===== src/rtl/div_pkg.sv =====
// div_pkg: shared types and constants for the sequential restoring divider.
//   state_t   - FSM encoding (IDLE / RUN / DONE), 2 bits
//   ALL_ONES  - wide all-ones vector, sliced to DEND_W for the divide-by-zero quotient
package div_pkg;

    typedef enum logic [1:0] {
        IDLE = 2'd0,
        RUN  = 2'd1,
        DONE = 2'd2
    } state_t;

    localparam int MAX_W = 64;
    localparam logic [MAX_W-1:0] ALL_ONES = {MAX_W{1'b1}};

endpackage


===== src/rtl/div_step.sv =====
// div_step: one combinational restoring-division step.
// Ports:
//   partial_rem [SOR_W-1:0] in  - current partial remainder (always < sor)
//   dend_bit                in  - next dividend bit, MSB first
//   sor         [SOR_W-1:0] in  - divisor
//   quo_bit                 out - resulting quotient bit
//   next_rem    [SOR_W-1:0] out - partial remainder after this step
module div_step
    import div_pkg::*;
#(
    parameter int SOR_W = 4
) (
    input  logic [SOR_W-1:0] partial_rem,
    input  logic             dend_bit,
    input  logic [SOR_W-1:0] sor,
    output logic             quo_bit,
    output logic [SOR_W-1:0] next_rem
);

    logic [SOR_W:0] trial_s;
    logic [SOR_W:0] diff_s;

    assign trial_s = {partial_rem, dend_bit};
    assign diff_s  = trial_s - {1'b0, sor};
    assign quo_bit = (trial_s >= {1'b0, sor});
    // The difference is below sor whenever it is taken, so its top bit is zero.
    assign next_rem = quo_bit ? diff_s[SOR_W-1:0] : trial_s[SOR_W-1:0];

endmodule


===== src/rtl/div_seq.sv =====
// div_seq: multi-cycle unsigned restoring divider, one quotient bit per clock.
// Ports:
//   clk                  in  - rising-edge clock
//   rst                  in  - synchronous active-high reset
//   start                in  - request, accepted only while busy=0
//   dend     [DEND_W-1:0] in  - dividend, sampled on accepted start
//   sor      [SOR_W-1:0]  in  - divisor, sampled on accepted start
//   busy                 out - iterations in progress
//   done                 out - one-cycle pulse, results valid
//   quo      [DEND_W-1:0] out - quotient, held until the next result
//   rem      [SOR_W-1:0]  out - remainder, held until the next result
//   div_zero             out - divisor was zero, held with results
module div_seq
    import div_pkg::*;
#(
    parameter int DEND_W = 14,
    parameter int SOR_W  = 4
) (
    input  logic              clk,
    input  logic              rst,
    input  logic              start,
    input  logic [DEND_W-1:0] dend,
    input  logic [SOR_W-1:0]  sor,
    output logic              busy,
    output logic              done,
    output logic [DEND_W-1:0] quo,
    output logic [SOR_W-1:0]  rem,
    output logic              div_zero
);

    localparam int CNT_W = $clog2(DEND_W + 1);
    localparam logic [DEND_W-1:0] QUO_DZ = ALL_ONES[DEND_W-1:0];
    localparam logic [CNT_W-1:0]  CNT_LOAD = CNT_W'(DEND_W - 1);

    state_t             state_r;
    state_t             state_s;
    logic [CNT_W-1:0]   cnt_r;
    logic [DEND_W-1:0]  shreg_r;
    logic [SOR_W-1:0]   prem_r;
    logic [SOR_W-1:0]   sor_r;
    logic               fin_r;
    logic               busy_r;
    logic               done_r;
    logic [DEND_W-1:0]  quo_r;
    logic [SOR_W-1:0]   rem_r;
    logic               dz_r;
    logic               accept_s;
    logic               qbit_s;
    logic [SOR_W-1:0]   next_rem_s;

    // Start is only honoured when no division is in flight.
    assign accept_s = start && (state_r != RUN);

    div_step #(.SOR_W(SOR_W)) u_step (
        .partial_rem (prem_r),
        .dend_bit    (shreg_r[DEND_W-1]),
        .sor         (sor_r),
        .quo_bit     (qbit_s),
        .next_rem    (next_rem_s)
    );

    // Next-state logic.
    always_comb begin
        state_s = state_r;
        case (state_r)
            IDLE, DONE: begin
                if (accept_s) begin
                    state_s = (sor == {SOR_W{1'b0}}) ? DONE : RUN;
                end else begin
                    state_s = IDLE;
                end
            end
            RUN: begin
                // fin_r marks that all DEND_W steps are done; this cycle commits results.
                if (fin_r) begin
                    state_s = DONE;
                end else begin
                    state_s = RUN;
                end
            end
            default: state_s = IDLE;
        endcase
    end

    // State register plus registered busy/done derived from the next state.
    always_ff @(posedge clk) begin
        if (rst) begin
            state_r <= IDLE;
            busy_r  <= 1'b0;
            done_r  <= 1'b0;
        end else begin
            state_r <= state_s;
            busy_r  <= (state_s == RUN);
            done_r  <= (state_s == DONE);
        end
    end

    // Datapath: operand load, per-cycle restoring step, result registers.
    always_ff @(posedge clk) begin
        if (rst) begin
            cnt_r   <= {CNT_W{1'b0}};
            shreg_r <= {DEND_W{1'b0}};
            prem_r  <= {SOR_W{1'b0}};
            sor_r   <= {SOR_W{1'b0}};
            fin_r   <= 1'b0;
            quo_r   <= {DEND_W{1'b0}};
            rem_r   <= {SOR_W{1'b0}};
            dz_r    <= 1'b0;
        end else if (accept_s) begin
            shreg_r <= dend;
            sor_r   <= sor;
            prem_r  <= {SOR_W{1'b0}};
            cnt_r   <= CNT_LOAD;
            fin_r   <= 1'b0;
            if (sor == {SOR_W{1'b0}}) begin
                // Zero divisor skips iteration; results land on the edge raising done.
                quo_r <= QUO_DZ;
                rem_r <= dend[SOR_W-1:0];
                dz_r  <= 1'b1;
            end else begin
                dz_r  <= 1'b0;
            end
        end else if (state_r == RUN) begin
            if (fin_r) begin
                quo_r <= shreg_r;
                rem_r <= prem_r;
            end else begin
                // Dividend bits leave the MSB while quotient bits enter the LSB.
                shreg_r <= {shreg_r[DEND_W-2:0], qbit_s};
                prem_r  <= next_rem_s;
                if (cnt_r == {CNT_W{1'b0}}) begin
                    fin_r <= 1'b1;
                end else begin
                    cnt_r <= cnt_r - {{(CNT_W-1){1'b0}}, 1'b1};
                end
            end
        end else begin
            fin_r <= fin_r;
        end
    end

    assign busy     = busy_r;
    assign done     = done_r;
    assign quo      = quo_r;
    assign rem      = rem_r;
    assign div_zero = dz_r;

endmodule


===== config.mk =====
export PLATFORM = ihp-sg13g2
export DESIGN_NAME = div_seq
export DESIGN_NICKNAME = d
export VERILOG_FILES = /design/src/rtl/div_pkg.sv /design/src/rtl/div_step.sv /design/src/rtl/div_seq.sv
export SDC_FILE = /design/constraint.sdc
export NUM_CORES = 1
export LEC_CHECK = 0
export BUFFER_PORTS_ARGS = -buffer_cell sg13g2_buf_2
export CELL_PAD_IN_SITES_DETAIL_PLACEMENT = 1
export CELL_PAD_IN_SITES_GLOBAL_PLACEMENT = 2
export CORE_MARGIN = 25
export CORE_UTILIZATION = 34
export DETAILED_ROUTE_END_ITERATION = 16
export GPL_TIMING_DRIVEN = 0
export PLACE_DENSITY_LB_ADDON = 0.1
export RECOVER_POWER = 25
export REMOVE_ABC_BUFFERS = 1
export SYNTH_ARGS = -nofsm -noshare
export SYNTH_HDL_FRONTEND = slang
export SYNTH_SLANG_ARGS = --single-unit

===== constraint.sdc =====
create_clock -name clk -period 1.1 [get_ports clk]
set_clock_uncertainty 0.1 [all_clocks]
set_input_delay 0.11 -clock clk [delete_from_list [all_inputs] [get_ports clk]]
set_output_delay 0.11 -clock clk [all_outputs]
set_load 0.05 [all_outputs]

# Word level (Yosys, flattened, before mapping)
# Index checks and enable logic that the tools add are counted.
[classes]
eq_ne = 8
div_mod_pow = 0
reduce_logical = 13
shift = 0
add_sub_neg = 2
order_cmp = 1
multipliers = 0
mux = 23
n_bitwise = 2
[ops]
columns = ["op", "n"]
rows = [
  ["2-to-1 mux 14 bit", 7],
  ["2-to-1 mux 4 bit", 9],
  ["AND reduction 3 bit", 3],
  ["logical NOT 4 bit", 2],
  ["2-to-1 mux 2 bit", 3],
  ["inequality test 2 x 1 -> 1 bit (second input constant)", 3],
  ["greater-or-equal comparator 5 x 4 -> 1 bit", 1],
  ["equality test 2 x 1 -> 1 bit (second input constant)", 2],
  ["equality test 2 bit (second input constant)", 2],
  ["one-hot mux 2 bit (2 select lines)", 1],
  ["AND reduction 2 bit", 2],
  ["nonzero test 2 bit", 2],
  ["OR reduction 2 bit", 2],
  ["subtractor 4 x 1 -> 4 bit (second input constant)", 1],
  ["subtractor 4 bit", 1],
  ["2-to-1 mux 1 bit", 3],
  ["logical NOT 2 bit", 1],
  ["inequality test 2 bit (second input constant)", 1],
  ["NOT 1 bit", 2],
  ["logical AND 1 bit", 1],
]
[word_totals]
inputBits = 21
wordCells = 61
romBits = 0
latch_bits = 0
register_bits = 50
mem_count = 0
ramBits = 0

# Logic depth before layout (Yosys ltp)
# Gate-level depths: netlist of the first run.
[depth]
depth_word = 5
ltp_mapped = 7
depth_no_buf = 5

# By module
# From an unflattened synthesis of the first run, not the netlist that was laid out.
[unflattened]
cells_unflattened = 275
hier_area_um2 = 4467.0
[by_module_without_submodules]
columns = ["mod", "area_per_inst_um2", "n_inst", "cells_per_inst", "seq_area_each_um2"]
rows = [
  ["div_seq", 4104.2, 1, 239, 2351.5],
  ["div_step", 362.8, 1, 36, 0.0],
]

# Worst setup path before layout of the first run
# Ideal clock, no wire load.
[synth_timing]
path_kind = "reg2reg"
start = "reg busy (netlist name)"
end = "reg prem_r[1]"
setup_ns = 0.122
arrival_ns = 1.035
path_stages_with_launch = 8
setup_slack_ns = -0.158
required_time_ns = 0.878
period_less_slack_ns = 1.258
path_cell_list = "dfrbpq_1 nor2b_2 nand2b_1 buf_4 buf_4 nor4_2 nand3_1 nand4_1"
[synth_rtl]
columns = ["element", "line", "source"]
rows = [
  ["end signal, assigned", "div_seq.sv:103", "prem_r <= {SOR_W{1'b0}};"],
  ["end signal, assigned", "div_seq.sv:112", "prem_r <= {SOR_W{1'b0}};"],
  ["end signal, assigned", "div_seq.sv:130", "prem_r <= next_rem_s;"],
  ["end, declared", "div_seq.sv:39", "logic [SOR_W-1:0] prem_r;"],
]

==> impl_metrics.json, run 1 <==
{
  "cp.required_ps": 1110,
  "switching_share": 0.201,
  "grt_setup_unrepaired": "yes",
  "numCtsBuffers": 9,
  "initial_core_util": 0.349,
  "cts_root_buffer": "buf_4",
  "drv_cap": 0,
  "timing.reg2reg.setup_slack_ps": -110,
  "cts_tree": "done",
  "mostFrequentLayoutCells": "48 x nor2_1, 48 x tiehi, 45 x buf_2",
  "die_x_um": 166,
  "hold_violations": 0,
  "clock_latency_ps": 230,
  "viasPerCell": 5.49,
  "fill_cells": 913,
  "pwr-share-comb": 0.155,
  "worstMarginPinSlew_ps": 269,
  "io_buffers": 41,
  "synth_area_um2": 4540,
  "internal-power_uw": 3060,
  "htree_num_levels": 3,
  "clockBufferDepth": 2,
  "core_um2": 13000,
  "utilization": 0.491,
  "drt_iter0_drc": 105,
  "p_leak_uw": 0.408,
  "drv_fanout": 0,
  "num_vias": 2406,
  "drive_above_1_share": 0.263,
  "final-setup-viol-count": 35,
  "ys_warn_count": 1,
  "fp.dieH_um": 166,
  "antennaDiodeCount": 0,
  "ir_drop_v": 0.00576,
  "hp-class": "in -> reg",
  "ys_ff_latch": 48,
  "worstSetupPathType": "reg -> reg",
  "fin_ws_ps": -114,
  "status": "complete, but fails checks",
  "power_density_nw_per_um2": 601,
  "clk_pin_slew_worst_paths_ps": 50,
  "switchingPower_uw": 770,
  "place_hpwl_um": 8050,
  "register_area_um2": 2360,
  "syn2layout_area_growth_pct": 40.6,
  "grt_pass1_vias": 2554,
  "holdWs_ps": 11.9,
  "pwr-share-clk": 0.184,
  "grt_max_degree": 9,
  "fp.dieArea_um2": 27400,
  "wl_um": 10900,
  "taps": 0,
  "io_pins": 42,
  "clock_sinks": 48,
  "fmax_ghz": 0.824,
  "gp_congestion": 0.476,
  "synth-seq-area-share": 0.518,
  "violations": "setup timing",
  "drcViolationCount": 0,
  "syn_area_per_cell_um2": 16.4,
  "crit_arrival_ps": 1230,
  "cp-end-kind": "register",
  "grt_util_all_layers": 0.0558,
  "fin_crit_sh": 1.10,
  "seqPwrFrac": 0.661,
  "synth_cell_type_count": 35,
  "final_nets": 461,
  "slew_viol_final": 0,
  "syn_inst": 277,
  "drtPass1Iterations": 4,
  "multiInputGateArea_um2": 2100,
  "routedWlPerCell_um": 25.0,
  "ant_nets": 0,
  "crit_path_start_kind": "register",
  "grt_overflow_total": 0,
  "rows": 30,
  "grt_pass1_wl_um": 16800,
  "relSlewSlack": 0.893,
  "path_max_fanout": 8,
  "antenna_found_initial": 0,
  "layout_min_cycle_time_ps": 1210
}
-- cell usage after synthesis, drive strengths merged --
master	n	area (um^2)
or4	2	29.0
a21o	4	50.8
nor4	7	98.0
nor2	57	421
and2	1	9.07
nand3b	2	25.4
nand2b	6	59.9
or2	2	18.1
a221oi	3	43.5
tiehi	1	7.26
nor2b	7	70.8
xnor2	3	43.5
a22oi	7	75.9
buf	15	172
nand4	3	32.7
or3	1	12.7
nor3	13	118
mux2	7	127
inv	5	27.2
nand2	22	167
nand3	7	63.5
o21ai	26	236
a21oi	23	214
dfrbpq	48	2350
and4	1	14.5
and3	4	50.8
-- timing repair --
action / in CTS / in global routing
pin swaps: 42 / 22
gates cloned: 0 / 0
hold buffers: 16 / 0
resized for setup: 63 / 22
endpoints found under the setup margin: 47 / 46
endpoints found under the hold margin: 16 / 0
setup buffers: 33 / 13
-- routing by layer --
layer	share of wire	vias up	wire (um)	track usage
Metal2	0.56	1102	6130	0.145
Metal4	0.013	0	147	0
Metal5	0	-	0	0
Metal1	-	1284	-	-
Metal3	0.43	20	4670	0.0851
-- flip-flops by register name, indices dropped and copies added, names as in the netlist --
| signal | count |
|---|---|
| quo | 14 |
| rem | 4 |
| div_zero | 1 |
| done | 1 |
| busy | 1 |
| fin_r | 1 |
| sor_r | 4 |
| shreg_r | 14 |
| prem_r | 4 |
| cnt_r | 4 |
-- stage by stage --
| step | cell area, um^2 | setup WS (ps) | instances | setup TNS, ps | power [uW] |
|---|---|---|---|---|---|
| 5_1_grt | 6380 | -188 | 438 | -4870 | 3990 |
| 3_5_place_dp | 5270 | -626 | 376 | -15920 | 2980 |
| 6_report | 6380 | -114 | 438 | -1970 | 3840 |
| 3_3_place_gp | 5080 | -1050 | 350 | -25170 | 2950 |
| 2_1_floorplan | 4710 | -552 | 309 | -14760 | 2810 |
| 4_1_cts | 6160 | -110 | 427 | -1330 | 3800 |
-- critical path: stages, from the launching register on --
cell      delay (ps)
dfrbpq_2         210
nor2b_2          130
nand2_2           80
buf_8             90
buf_16            70
o21ai_1           40
buf_4            150
buf_16            90
nor2b_2          100
nor3_2            30
-- power by group through the flow --
stage	registers, uW	clock network (uW)	logic, uW
floorplan	2590	0	222
detailed placement	2560	0	417
global placement	2560	0	387
global route	2540	795	656
CTS	2530	727	542
finish	2530	705	596
-- kinds of logic (layout without fill, tap and decap cells) --
| kind of cell | Yosys count | count (layout) | share of synthesized area |
|---|---|---|---|
| AO/OA/AOI/OAI | 63 | 63 | 0.137 |
| XOR/XNOR | 3 | 3 | 0.00959 |
| buffers and inverters | 20 | 134 | 0.0440 |
| flip-flops | 48 | 48 | 0.518 |
| multiplexers | 7 | 7 | 0.0280 |
| other | 1 | 48 | 0.00160 |
| AND/OR/NAND/NOR | 135 | 135 | 0.262 |
-- cell type report --
type	count	area share
Multi-Input combinational cell	208	0.329
Inverter	5	0.00426
Clock buffer	9	0.0205
Timing Repair Buffer	120	0.221
Tie cell	48	0.0546
Sequential cell	48	0.370
-- final timing paths --
kind	from	to	depth (start not counted)
min reg2reg	quo[2]	quo[2]	2
min	sor[3]	done	4
max reg2reg	busy	rem[0]	9
max	busy	rem[0]	9
No activity file was read; power rests on OpenSTA's default activity.
==> run 2, diff against run 1 <==
- CORE_UTILIZATION: 34 -> 33
- SYNTH_HIERARCHICAL: unset -> 1
==> impl_metrics.json, run 2 <==
{
  "relSlewSlack": 0.896,
  "drtPass1Iterations": 4,
  "gp_congestion": 0.464,
  "worstSetupPathType": "reg -> reg",
  "clock_latency_ps": 240,
  "clock_sinks": 48,
  "fp.dieArea_um2": 27700,
  "r2r-end": "shreg_r[0]",
  "syn_area_per_cell_um2": 16.2,
  "reg2reg_from": "sor_r[0]",
  "core_um2": 13100,
  "grt_setup_unrepaired": "yes",
  "multiInputGateArea_um2": 1950,
  "utilization": 0.472,
  "crit_path_start_kind": "register",
  "ant_nets": 0,
  "final-setup-viol-count": 6,
  "worstMarginPinSlew_ps": 261,
  "synth_area_um2": 4470,
  "syn_inst": 275,
  "drv_fanout": 0,
  "htree_num_levels": 3,
  "fmax_ghz": 0.852,
  "fin_ws_ps": -73.6,
  "placed_area_um2": 5220,
  "path_max_fanout": 3,
  "io_buffers": 41,
  "antennaDiodeCount": 0,
  "drcViolationCount": 0,
  "fin_crit_sh": 1.07,
  "rows": 30,
  "drt-metal2-wl_um": 6290,
  "total_power_uw": 3840,
  "numCtsBuffers": 9,
  "cts_tree": "done",
  "ir_drop_v": 0.00567,
  "crit_arrival_ps": 1190,
  "mostFrequentLayoutCells": "48 x tiehi, 41 x dfrbpq_1, 41 x buf_2",
  "synth_top_cell_by_area": "dfrbpq_1",
  "slew_viol_final": 0,
  "ys_ff_latch": 48,
  "status": "complete, but fails checks",
  "grt_pass1_vias": 2472,
  "cts_root_buffer": "buf_4",
  "hp-class": "in -> reg",
  "fill_cells": 920,
  "io_pins": 42,
  "wl_metal4_um": 98,
  "grt_util_all_layers": 0.0546,
  "hold_start": "sor[0]",
  "die_x_um": 166,
  "routedWlPerCell_um": 27.1,
  "ff2ff_path_depth": 7,
  "violations": "setup timing",
  "num_vias": 2282,
  "layout_commonest_cell": "tiehi",
  "antenna_found_initial": 0,
  "fin_area_um2": 6190,
  "timing.reg2reg.setup_slack_ps": -70,
  "holdWs_ps": 38.8,
  "wl_metal3_um": 5010,
  "layout_min_cycle_time_ps": 1170,
  "final_nets": 444,
  "syn2layout_area_growth_pct": 38.5,
  "grt_overflow_total": 0,
  "grt_pass1_wl_um": 17000,
  "drive_above_1_share": 0.242,
  "clk_pin_slew_worst_paths_ps": 50,
  "taps": 0,
  "tns_ps": -279,
  "register_area_um2": 2360,
  "place_hpwl_um": 8240,
  "yosys-top-cells-count": "48 x dfrbpq_1, 31 x a21oi_1, 28 x nor2_1",
  "grt_max_degree": 9,
  "synth-seq-area-share": 0.526,
  "synth_cell_type_count": 30,
  "viasPerCell": 5.42,
  "initial_core_util": 0.341,
  "power_density_nw_per_um2": 620,
  "p_leak_uw": 0.433,
  "synth-main-ff-cell": "dfrbpq_1",
  "clockBufferDepth": 2,
  "ys_warn_count": 4,
  "startpoint": "sor_r[0]",
  "drv_cap": 0,
  "hold_violations": 0,
  "drt_iter0_drc": 94,
  "cp-end-kind": "register",
  "critPathCapture": "shreg_r[0]",
  "synth_area_leaders": "dfrbpq_1 53%, a21oi_1 6.3%, o21ai_1 5.5%, nor2_1 4.5%, nor3_1 4.5%",
  "yosysMostFrequentCell": "dfrbpq_1",
  "wl_um": 11400,
  "synth_top_area_share": 0.526,
  "fp.dieH_um": 166,
  "cp.required_ps": 1110
}
[run 2: worst min-delay path by stage]
stage / depth (start not counted) / end / slack [ps]
detailed placement: 3 / sor_r[1] / 200
finish: 4 / done / 40
global placement: 3 / sor_r[1] / 200
CTS: 4 / done / 20
floorplan: 1 / cnt_r[0] / 60
global route: 4 / done / 40
[run 2: area by class of cell]
cell class	count	share of cell area
sequential	48	0.382
multi-input combinational	195	0.315
timing repair buffer	111	0.217
tie	48	0.0563
clock buffer	9	0.0211
inverter	10	0.00880
[run 2: metrics by stage]
step / setup WS [ps] / std cells
6_report: -73.6 / 421
5_1_grt: -153 / 421
3_5_place_dp: -339 / 373
4_1_cts: -40.5 / 409
3_3_place_gp: -860 / 342
2_1_floorplan: -441 / 301
[run 2: timing repair]
action | in CTS | in global routing
hold endpoints to repair | 14 | 0
gates resized for setup | 45 | 44
cloned | 0 | 0
pin swaps | 7 | 19
endpoints found under the setup margin | 47 | 44
setup buffers | 16 | 12
hold buffers | 14 | 0
[run 2: kinds of logic after synthesis]
family / after synthesis / share of synthesized area
flops: 48 / 0.526
compound gates: 73 / 0.165
mux: 6 / 0.0248
buf+inv: 31 / 0.0532
xor+xnor: 4 / 0.0130
other cells: 1 / 0.00162
simple gates: 112 / 0.216
[run 2: layer usage]
layer   vias up  share of wire  global-route usage
Metal1     1238              -                   -
Metal4        0         0.0086            0.000955
Metal2     1024           0.55               0.134
Metal5        -              0                   0
Metal3       20           0.44              0.0888
[run 2: report_power, final]
part           switching [uW]  internal, uW  total [uW]
sequential               43.3          2490        2530
combinational             319           286         605
clock                     402           302         704
[run 2: critical path, stage by stage, from the launching register on]
cell and delay, ps:
dfrbpq_2 200, nor2b_2 110, o21ai_1 100, a21oi_2 140, a21oi_2 80, or2_1 110
o21ai_1 130, a21oi_1 90
==> run 3, diff against run 2 <==
- REMOVE_ABC_BUFFERS: 1 -> unset
==> impl_metrics.json, run 3 (synthesis results as in run 2) <==
{
  "antenna_found_initial": 0,
  "hold_start": "start",
  "io_buffers": 39,
  "drv_cap": 0,
  "pwr-share-comb": 0.174,
  "layout_min_cycle_time_ps": 1170,
  "ff2ff_path_depth": 7,
  "pwr-share-clk": 0.194,
  "hp-class": "in -> reg",
  "cts_tree": "done",
  "cp.required_ps": 1110,
  "clk_pin_slew_worst_paths_ps": 50,
  "htree_num_levels": 3,
  "reg2reg_from": "done",
  "multiInputGateArea_um2": 2120,
  "min_to": "shreg_r[0]",
  "num_vias": 2318,
  "grt_overflow_total": 0,
  "antennaDiodeCount": 0,
  "seqPwrFrac": 0.632,
  "gp_congestion": 0.480,
  "placed_area_um2": 5320,
  "mostFrequentLayoutCells": "48 x tiehi, 44 x buf_2, 44 x buf_1",
  "final-setup-viol-count": 25,
  "crit_arrival_ps": 1190,
  "fin_area_um2": 6750,
  "grt_pass1_wl_um": 17500,
  "worstSetupPathType": "reg -> reg",
  "drive_above_1_share": 0.316,
  "relSlewSlack": 0.891,
  "whs_path_depth": 4,
  "worstMarginPinSlew_ps": 273,
  "fill_cells": 898,
  "io_pins": 42,
  "core_um2": 13100,
  "rows": 30,
  "drv_fanout": 0,
  "register_area_um2": 2360,
  "numCtsBuffers": 9,
  "path_max_fanout": 8,
  "taps": 0,
  "drtPass1Iterations": 4,
  "layout_commonest_cell": "tiehi",
  "viasPerCell": 5.23,
  "timing.reg2reg.setup_slack_ps": -70,
  "place_hpwl_um": 8320,
  "syn2layout_area_growth_pct": 51.2,
  "internal-power_uw": 3200,
  "startpoint": "done",
  "drt_iter0_drc": 116,
  "wl_um": 11400,
  "grt_max_degree": 9,
  "ant_nets": 0,
  "fp.dieH_um": 166,
  "final_nets": 460,
  "power_density_nw_per_um2": 594,
  "cts_root_buffer": "buf_4",
  "fin_crit_sh": 1.07,
  "switching_share": 0.202,
  "grt_setup_unrepaired": "yes",
  "grt_util_all_layers": 0.0562,
  "clock_latency_ps": 230,
  "fp.dieArea_um2": 27700,
  "ir_drop_v": 0.00702,
  "status": "complete, but fails checks",
  "grt_pass1_vias": 2501,
  "drcViolationCount": 0,
  "violations": "setup timing",
  "clockBufferDepth": 2,
  "fmax_ghz": 0.851,
  "fin_ws_ps": -74.8,
  "hold_violations": 0,
  "r2r-end": "rem[3]",
  "p_leak_uw": 0.406,
  "pre_cts_slack_ps": -353,
  "die_x_um": 166,
  "clock_sinks": 48,
  "initial_core_util": 0.341,
  "crit_path_start_kind": "register",
  "slew_viol_final": 0,
  "cp-end-kind": "register",
  "switchingPower_uw": 812,
  "routedWlPerCell_um": 25.8
}
==> run 3: final cells by class <==
cell class	instances	share of cell area
sequential	48	0.350
buffer	19	0.0430
clock buffer	15	0.0258
multi-input combinational	195	0.314
timing repair buffer	108	0.208
tie	48	0.0516
inverter	10	0.00806
==> run 3: through the flow <==
step / setup TNS (ps) / hold WS [ps] / total power [uW] / instances / util
global route: -2870 / 53.8 / 4190 / 443 / 0.515
floorplan: -1.26 / 116 / 2860 / 322 / -
CTS: -283 / 44.8 / 3950 / 427 / 0.480
finish: -911 / 53.4 / 4010 / 443 / 0.515
detailed placement: -10010 / 201 / 3030 / 380 / 0.405
global placement: -1750 / 193 / 3000 / 361 / 0.395
==> run 3: worst max path at each step <==
stage,to,slack (ps),depth (start not counted)
global route,prem_r[2],-160,8
floorplan,prem_r[3],-1,7
global placement,rem[3],-170,6
finish,rem[3],-70,7
detailed placement,rem[3],-350,8
CTS,rem[3],-70,6
==> run 3: worst max-delay path, cell delays in order (launching register included) <==
cell and delay (ps):
dfrbpq_2 200, nand2b_2 100, buf_4 100, nand2_2 80, buf_8 110, buf_8 80
a221oi_1 210, nor3_1 80
==> run 3: power by group through the flow <==
stage | combinational, uW | sequential (uW) | clock [uW]
5_1_grt | 762 | 2540 | 888
2_1_floorplan | 273 | 2590 | 0
3_3_place_gp | 439 | 2560 | 0
6_report | 699 | 2540 | 779
4_1_cts | 601 | 2530 | 813
3_5_place_dp | 463 | 2560 | 0
==> run 3: what timing repair did <==
item | CTS | global route
resized for setup | 76 | 44
setup buffers | 18 | 17
pin swaps | 23 | 36
hold buffers | 16 | 0
endpoints found under the hold margin | 16 | 0
endpoints found under the setup margin | 47 | 45
==> run 3: metal layers <==
| layer | track usage | routed length (um) | vias to the layer above |
|---|---|---|---|
| Metal5 | 0 | 0 | - |
| Metal4 | 0 | 52 | 0 |
| Metal3 | 0.0863 | 4950 | 18 |
| Metal2 | 0.145 | 6430 | 1013 |
| Metal1 | - | - | 1287 |
